[config.mk]
export PLATFORM = asap7
export DESIGN_NAME = ldlt_solve
export DESIGN_NICKNAME = d
export VERILOG_FILES = /design/src/rtl/ldlt_solve.sv
export SDC_FILE = /design/constraint.sdc
export NUM_CORES = 2
export LEC_CHECK = 0
export ABC_AREA = 1
export BUFFER_PORTS_ARGS = -buffer_cell BUFx2_ASAP7_75t_R
export CAP_MARGIN = 5
export CELL_PAD_IN_SITES_DETAIL_PLACEMENT = 0
export CELL_PAD_IN_SITES_GLOBAL_PLACEMENT = 2
export CORE_MARGIN = 3
export CORE_UTILIZATION = 44
export CORNER = TC
export DETAILED_ROUTE_END_ITERATION = 10
export HOLD_SLACK_MARGIN = 15.0
export PLACE_DENSITY = 0.9
export SETUP_SLACK_MARGIN = 50.0
export SYNTH_ARGS = -nofsm -noshare
export SYNTH_HDL_FRONTEND = slang
export SYNTH_SLANG_ARGS = --single-unit
[constraint.sdc]
# times in ps, capacitances in fF
create_clock -name clk -period 10130 [get_ports clk]
set_input_delay 1013 -clock clk [delete_from_list [all_inputs] [get_ports clk]]
set_output_delay 1013 -clock clk [all_outputs]
set_load 2 [all_outputs]
[src/rtl/ldlt_solve.sv]
// Solves A x = b from packed LDL^T factors: forward substitution, diagonal scaling, back substitution.
// Define LDLT_SOLVE_SAT_EN to saturate every write-back; otherwise write-backs wrap to WORD_LEN bits.
module ldlt_solve #(
  parameter int WORD_LEN = 14,
  parameter int FRACTION = 7,
  parameter int NODE_NUM = 1,
  localparam int DIM = 6 * NODE_NUM,
  localparam int L_SIZE = (DIM * DIM + DIM) / 2
) (
  input  logic                         clk,
  input  logic                         rst_n,
  input  logic                         i_start,
  input  logic [L_SIZE*WORD_LEN-1:0]   i_L,
  input  logic [DIM*WORD_LEN-1:0]      i_b,
  output logic                         o_busy,
  output logic                         o_valid,
  output logic                         o_err,
  output logic [DIM*WORD_LEN-1:0]      o_x
);

  localparam int ACC_W = 2 * WORD_LEN + 4;
  localparam int QW    = WORD_LEN + FRACTION + 1;
  localparam int L_IW  = $clog2(L_SIZE);
  localparam int D_IW  = $clog2(DIM);
  localparam logic [WORD_LEN-1:0] MAX_W = {1'b0, {(WORD_LEN-1){1'b1}}};
  localparam logic [WORD_LEN-1:0] NEG_MAX_W = {1'b1, {(WORD_LEN-2){1'b0}}, 1'b1};

  typedef enum logic [2:0] {S_IDLE, S_FWD, S_DIAG, S_BWD, S_DONE} state_e;

  state_e                              state_q, state_d;
  logic [9:0]                          cnt_i_q, cnt_i_d, cnt_k_q, cnt_k_d;
  logic signed [ACC_W-1:0]             acc_q, acc_d;
  logic [L_SIZE-1:0][WORD_LEN-1:0]     l_q, l_d;
  logic [DIM-1:0][WORD_LEN-1:0]        b_q, b_d, x_q, x_d;
  logic                                err_q, err_d, valid_q, valid_d;

  logic [9:0]                          mac_row, mac_col;
  logic [20:0]                         r21, lidx_full, i21, didx_full;
  logic                                mac_en;
  logic [WORD_LEN-1:0]                 l_word, x_k, x_i, b_i, d_i, sub_src;
  logic signed [2*WORD_LEN-1:0]        prod, prod_sh;
  logic signed [ACC_W-1:0]             prod_ext;
  logic signed [ACC_W:0]               diff;
  logic signed [QW-1:0]                num, den, quot;

  // Narrow a wide signed value to one buffer word (saturating or wrapping).
  function automatic logic [WORD_LEN-1:0] narrow(input logic signed [ACC_W:0] v);
`ifdef LDLT_SOLVE_SAT_EN
    logic signed [ACC_W:0] hi, lo;
    hi = {{(ACC_W-WORD_LEN+2){1'b0}}, {(WORD_LEN-1){1'b1}}};
    lo = {{(ACC_W-WORD_LEN+2){1'b1}}, {(WORD_LEN-1){1'b0}}};
    if (v > hi)      return MAX_W;
    else if (v < lo) return {1'b1, {(WORD_LEN-1){1'b0}}};
    else             return WORD_LEN'(v);
`else
    return WORD_LEN'(v);
`endif
  endfunction

  always_comb begin
    // MAC operand fetch: L[i][k]*y[k] going forward, L[k][i]*x[k] going backward
    mac_row   = (state_q == S_BWD) ? cnt_k_q : cnt_i_q;
    mac_col   = (state_q == S_BWD) ? cnt_i_q : cnt_k_q;
    r21       = {11'd0, mac_row};
    lidx_full = ((r21 * (r21 + 21'd1)) >> 1) + {11'd0, mac_col};
    i21       = {11'd0, cnt_i_q};
    didx_full = ((i21 * (i21 + 21'd1)) >> 1) + i21;
    mac_en    = ((state_q == S_FWD) && (cnt_k_q < cnt_i_q)) ||
                ((state_q == S_BWD) && (cnt_k_q < 10'(DIM)));
    l_word    = (lidx_full < 21'(L_SIZE)) ? l_q[lidx_full[L_IW-1:0]] : '0;
    d_i       = (didx_full < 21'(L_SIZE)) ? l_q[didx_full[L_IW-1:0]] : '0;
    x_k       = (cnt_k_q < 10'(DIM)) ? x_q[cnt_k_q[D_IW-1:0]] : '0;
    x_i       = (cnt_i_q < 10'(DIM)) ? x_q[cnt_i_q[D_IW-1:0]] : '0;
    b_i       = (cnt_i_q < 10'(DIM)) ? b_q[cnt_i_q[D_IW-1:0]] : '0;
    prod      = $signed(l_word) * $signed(x_k);
    prod_sh   = prod >>> FRACTION;
    prod_ext  = {{4{prod_sh[2*WORD_LEN-1]}}, prod_sh};
    sub_src   = (state_q == S_FWD) ? b_i : x_i;
    diff      = $signed({{(ACC_W-WORD_LEN+1){sub_src[WORD_LEN-1]}}, sub_src}) -
                $signed({acc_q[ACC_W-1], acc_q});
    // Numerator carries one guard bit so that -MIN / -1 cannot wrap before narrowing
    num       = $signed({x_i[WORD_LEN-1], x_i, {FRACTION{1'b0}}});
    den       = (d_i == '0) ? QW'(1) : $signed({{(QW-WORD_LEN){d_i[WORD_LEN-1]}}, d_i});
    quot      = num / den;
  end

  always_comb begin
    state_d = state_q;
    cnt_i_d = cnt_i_q;
    cnt_k_d = cnt_k_q;
    acc_d   = acc_q;
    l_d     = l_q;
    b_d     = b_q;
    x_d     = x_q;
    err_d   = err_q;
    valid_d = 1'b0;
    unique case (state_q)
      S_IDLE: if (i_start) begin
        l_d     = i_L;
        b_d     = i_b;
        err_d   = 1'b0;
        cnt_i_d = '0;
        cnt_k_d = '0;
        acc_d   = '0;
        state_d = S_FWD;
      end
      S_FWD: if (mac_en) begin
        acc_d   = acc_q + prod_ext;
        cnt_k_d = cnt_k_q + 10'd1;
      end else begin
        x_d[cnt_i_q[D_IW-1:0]] = narrow(diff);
        acc_d   = '0;
        cnt_k_d = '0;
        if (cnt_i_q == 10'(DIM - 1)) begin
          cnt_i_d = '0;
          state_d = S_DIAG;
        end else begin
          cnt_i_d = cnt_i_q + 10'd1;
        end
      end
      S_DIAG: begin
        if (d_i == '0) begin
          x_d[cnt_i_q[D_IW-1:0]] = x_i[WORD_LEN-1] ? NEG_MAX_W : MAX_W;
          err_d = 1'b1;
        end else begin
          x_d[cnt_i_q[D_IW-1:0]] = narrow({{(ACC_W+1-QW){quot[QW-1]}}, quot});
        end
        if (cnt_i_q == 10'(DIM - 1)) begin
          cnt_k_d = 10'(DIM);
          state_d = S_BWD;
        end else begin
          cnt_i_d = cnt_i_q + 10'd1;
        end
      end
      S_BWD: if (mac_en) begin
        acc_d   = acc_q + prod_ext;
        cnt_k_d = cnt_k_q + 10'd1;
      end else begin
        x_d[cnt_i_q[D_IW-1:0]] = narrow(diff);
        acc_d = '0;
        if (cnt_i_q == '0) begin
          state_d = S_DONE;
        end else begin
          cnt_i_d = cnt_i_q - 10'd1;
          cnt_k_d = cnt_i_q;
        end
      end
      S_DONE: begin
        valid_d = 1'b1;
        state_d = S_IDLE;
      end
      default: state_d = S_IDLE;
    endcase
  end

  always_ff @(posedge clk or negedge rst_n) begin
    if (!rst_n) begin
      state_q <= S_IDLE;
      cnt_i_q <= '0;
      cnt_k_q <= '0;
      acc_q   <= '0;
      l_q     <= '0;
      b_q     <= '0;
      x_q     <= '0;
      err_q   <= 1'b0;
      valid_q <= 1'b0;
    end else begin
      state_q <= state_d;
      cnt_i_q <= cnt_i_d;
      cnt_k_q <= cnt_k_d;
      acc_q   <= acc_d;
      l_q     <= l_d;
      b_q     <= b_d;
      x_q     <= x_d;
      err_q   <= err_d;
      valid_q <= valid_d;
    end
  end

  assign o_busy  = (state_q != S_IDLE);
  assign o_valid = valid_q;
  assign o_err   = err_q;
  assign o_x     = x_q;

endmodule

== Yosys cells after proc, flatten, opt, wreduce, memory -nomap -nowiden ==
Cells that the tools add are included.

* Register bits: 519
* Input port bits: 381
* Logic and storage cells: 152

* $add $sub $neg: 9
* Multipliers: 3
* Divide/modulo/power cells: 1
* Order comparisons: 10
* Eq/ne operators: 16
* Mux-type cells: 54
* Reductions and logical operators: 20

{| class="wikitable"
|+ Operators by type and width
! kind !! number
|-
| 84-bit bitwise mux || 3
|-
| 14-bit 2-to-1 mux || 13
|-
| 84-bit 2-to-1 mux || 2
|-
| 84-bit one-hot mux with 2 select lines || 1
|-
| 14-bit binary-select mux with 5-bit select || 2
|-
| 14-bit binary-select mux with 3-bit select || 3
|-
| 10-bit 2-to-1 mux || 12
|-
| 10-bit one-hot mux with 4 select lines || 2
|-
| 32-bit 2-to-1 mux || 2
|-
| 32-bit one-hot mux with 2 select lines || 1
|-
| 20-bit by 10-bit adder with 21-bit output || 2
|-
| 14-bit demux with 3-bit select || 1
|-
| 21-bit by 5-bit less-than comparator with 1-bit output, second input constant || 2
|-
| 10-bit by 11-bit multiplier with 21-bit output || 2
|-
| 32-bit by 21-bit adder with 32-bit output || 1
|-
| 14-bit by 14-bit multiplier with 28-bit output || 1
|-
| 10-bit by 1-bit adder with 11-bit output, second input constant || 2
|-
| 22-bit by 22-bit divider with 22-bit output || 1
|-
| 22-bit 2-to-1 mux || 1
|-
| 10-bit by 1-bit adder with 10-bit output, second input constant || 2
|-
| 10-bit by 3-bit less-than comparator with 1-bit output, second input constant || 2
|-
| 3-bit 2-to-1 mux || 6
|-
| 2-bit != test, second input constant || 8
|-
| 14-bit zero test || 1
|-
| other kinds (27) || 40
|}

== Depth between registers and ports, before layout ==
* Depth in word-level cells: 12
* Depth in mapped cells: 208
* Gate-level depth less buffers: 194

== Least setup slack after synthesis ==
OpenSTA, ideal clock, no wires.

* Path type: register -> register
* Start point: reg cnt_i_q[2]
* End point: reg x_q (netlist bit o_x[79])
* Setup time: 23.9 ps
* Arrival: 4,675.8 ps
* Path slack: 5,430.3 ps
* Cell stages (with the launch flop): 189
* Path buffers: 16
* Period minus slack after synthesis: 4,699.7 ps
* Cells stage by stage: DFFASRHQNx1 NOR2x1 NAND2x2 XOR2x1 AND2x4 INVx4 AOI21x1 OAI21x1 AOI21x1 OAI21x1 XOR2x2 BUFx6f OAI21x1 AOI21x1 NOR3x1 AOI21x1 BUFx6f NAND3x1 [153 not listed] OAI21x1 BUFx6f OAI21x1 XOR2x1 NOR3x1 NAND3x1 NOR2x1 NAND2x2 NOR2x1 NAND3x2 NOR2x2 NAND3x1 NAND2x2 OR2x2 BUFx6f AOI21x1 OAI21x1 AOI21x1

* Cells in the longest elaborated chain, start to end: 12

{| class="wikitable"
|+ RTL lines
! element !! RTL line !! text
|-
| start: declaration || 31 || <nowiki>logic [9:0] cnt_i_q, cnt_i_d, cnt_k_q, cnt_k_d;</nowiki>
|-
| start signal: assignment || 169 || <nowiki>cnt_i_q <= cnt_i_d;</nowiki>
|-
| branches (longest 12 deep; another with 22-bit by 22-bit divider with 22-bit output) || n/a ||
|-
| end signal: assignment || 164 || <nowiki>x_q <= '0;</nowiki>
|-
| end signal: assignment || 174 || <nowiki>x_q <= x_d;</nowiki>
|-
| end: declaration || 34 || <nowiki>logic [DIM-1:0][WORD_LEN-1:0] b_q, b_d, x_q, x_d;</nowiki>
|}

Several ways; the timed one is not identified. The select of a mux whose other input is x is not followed.
A chain may end at the register's enable or synchronous reset.

== Worst setup path after layout ==
* Start point: reg cnt_i_q[2]
* End point: reg x_q (netlist bit o_x[36])

The elaborated chain is that of the path after synthesis.

==> summary.md <==
| Metric | Value |
|---|---|
| #FFs+latches synth | 501 |
| First-pass DRT Iterations | 6 |
| Post-route ant nets | 0 |
| Most Frequent Cell on Critical Path | OAI21x1 |
| Crit start category | flip-flop |
| Area growth from synthesis to layout | 3.25% |
| Total track usage | around an eighth |
| Slowest cell on crit path | NOR2x2 |
| Max-cap violations | 0 |
| Hold_buf cts | 0 |
| Post-layout net count | 10.4k |
| Clock sinks | between 500 and 600 |
| Longest Clk Path Bufs | 3 |
| Chip width | roughly 55 um |
| Slew HR | -14.3% |
| H-Tree Depth | 1 |
| CTS tree | done |
| Period utilisation layout | around two thirds |
| Fin area | around 1100 um2 |
| Sequential fraction of the synthesis area | between 10% and 20% |
| Yosys top cell area share | approximately 18% |
| Mapped cell area | 1070 um2 |
| DP Area | roughly 1100 um2 |
| Status | finished, violations left |
| Cts bufs inserted | 29 |
| Routability cong. | 0.630 |
| Root Buffer Master | BUFx16f |
| Share of post-route cells with drive strength above 1 | 19.1% |
| Post-CTS resize count | 0 |
| Cells after Synth | 9292 |
| Commonest non-fill, non-tap cell in the layout | INVx1 |
| Worst EP required | about 10000 ps |
| Crit. End Element | flip-flop |
| Largest net degree at the start of global routing | between 100 and 150 |
| Hold WS | slightly below 60 ps |
| Fin crit period | between 6000 and 7000 ps |
| Die area | 3050 um2 |
| Yosys warning count | 1 |
| Crit-path max FO | 60 |
| First-pass GRT wire length | 47900 um |
| Final setup viols | 0 |
| Die height | 55.2 um |
| Vias | between 80k and 90k |
| Vias in the first global route | approximately 74k |
| Setup CP Type | reg2reg |
| Highest clock rate | 149 MHz |
| Postcts setup bufs | 0 |
| Num ports | about 470 |
| Synth unique cells | between 60 and 70 |
| FP Rows | 181 |
| GRT overflow | 0 |
| Hold WC Path Type | reg2reg |
| Violated checks | slew limit |
| WP data arrival | around 6800 ps |
| Unrepaired setup endpoints after global routing | no |
| Final Max Slew Viols | between 90 and 100 |
| DR vias/cell | between 8 and 9 |
| Core area | around 2400 um2 |
| Avg Inst Size Synth | between 0.1 and 0.15 um2 |
| Ant. Diodes | 0 |
| Port Buf Inserts | between 400 and 500 |
| DR iter-0 viols | about 2.0k |
| Worst Max-Slew Pin Slew | about 370 ps |
| Cell taking the most area after synthesis | DFFASRHQNx1 |
| Clock-pin slew on the worst setup and hold paths | approximately 18 ps |
| Wire per inst | roughly 3.3 um |
| Max Clock Skew | about 18 ps |
| Final HPWL DP | roughly 27000 um |
| Ranking of synthesized cells by area | DFFASRHQNx1 18%, NOR2x1 8.7%, OAI21x1 8.0% |
| Skew-Pair Late Insertion Delay | ~100 ps |
| Initial Util | roughly 44% |
| Setup TNS | 0 ps |
| Post-route DRC | 0 |
| Final Hold Fails | 0 |
| Final wirelength | 33800 um |
| Most frequent cells in the layout | 1261 x INVx1, 1062 x NOR2x1, 964 x AO21x1, 849 x NAND2x1, 730 x OAI21x1 |
| CP max stage delay | about 120 ps |
metal layers:
| layer | wire length [um] | part of all wire (%) | vias to the layer above | track usage, % |
|---|---|---|---|---|
| M1 | - | - | 30658 | - |
| M2 | 12200 | 36 | 48780 | 29.8 |
| M3 | 15600 | 46 | 6021 | 24.6 |
| M4 | 4740 | 14 | 609 | 5.26 |
| M5 | 1310 | 3.9 | 14 | 2.81 |
| M6 | 7 | 0.021 | 2 | 0.00200 |
| M7 | 1 | 0.0030 | - | 0.00543 |
kinds of logic (layout without fill, tap and decap cells):
family                     Yosys count  after routing  synth area share, %
and+or+nand+nor                   3311           3311                 30.9
AOI/OAI and AO/OA                 3000           3000                 30.4
buffers and inverters             1895           1976                 11.4
DFF                                501            501                 17.8
xor gates and xnor gates           348            348                 5.24
adders and majority gates          236            236                 4.31
other                                1            501              0.00410
final timing paths:
check / cells after the start / end / slack (ps) / startpoint
max: 177 / o_x[36] / 3431 / cnt_i_q[2]
min: 1 / o_x[16] / 58 / o_x[16]
max reg2reg: 177 / o_x[36] / 3431 / cnt_i_q[2]
min reg2reg: 1 / o_x[16] / 58 / o_x[16]
max in group asynchronous: 5 / o_x[7] / 8710 / rst_n
min in group asynchronous: 1 / l_q[21] / 922 / rst_n
cell usage after synthesis, drive strengths merged:
cell type and count:
MAJ 32, AOI22 49, AO32 81, OA31 1, OA211 10, NOR2 1160
OR5 7, OR2 19, XNOR2 50, AO31 2, DFFASRHQN 501, XOR2 298
NOR3 129, OAI22 34, OAI21 730, OA22 4, NAND2 946, OR4 5
AND2 249, OA21 277, AOI211 10, TIEHI 1, AOI21 711, AO221 54
AND5 3, BUF 533, AND3 501, NAND3 217, OR3 57, AND4 18
INV 1362, AOI221 6, FA 204, AO21 971, AO22 60
state kept, by name, summed over array words and instances (netlist names):
signal,flops
l_q,294
b_q,84
o_x,84
acc_q,14
cnt_i_q,10
cnt_k_q,10
state_q,3
o_err,1
o_valid,1
cell type report:
class | instances | area [um2]
tap | 453 | 13.2
clock inverter | 19 | 2.71
timing repair buffer | 560 | 43.2
fill | 12881 | 1300
inverter | 1362 | 61.4
multi-input combinational | 6895 | 755
clock buffer | 35 | 13.5
sequential | 501 | 190
tie | 501 | 21.9
worst max-delay path, delay by kind of cell (launching register included):
family | cells | cell delay [ps]
AND/OR/NAND/NOR | 86 | 2960
AO/OA/AOI/OAI | 58 | 2164
buffers and inverters | 25 | 937
XOR/XNOR | 5 | 213
adder cells (fa/ha/maj) | 3 | 105
flip-flops | 1 | 55
stage by stage:
| step | setup WS (ps) | utilization [%] | instances |
|---|---|---|---|
| 2_1_floorplan | 5430 | - | 9792 |
| 3_3_place_gp | 3632 | 45.1 | 10269 |
| 3_5_place_dp | 3555 | 45.1 | 10271 |
| 4_1_cts | 3548 | 45.8 | 10325 |
| 5_1_grt | 3212 | 45.8 | 10326 |
| 6_report | 3431 | 45.8 | 10326 |
Power is not shown: default switching activity piles up to over one toggle a cycle in this logic, so the estimate is an artifact.
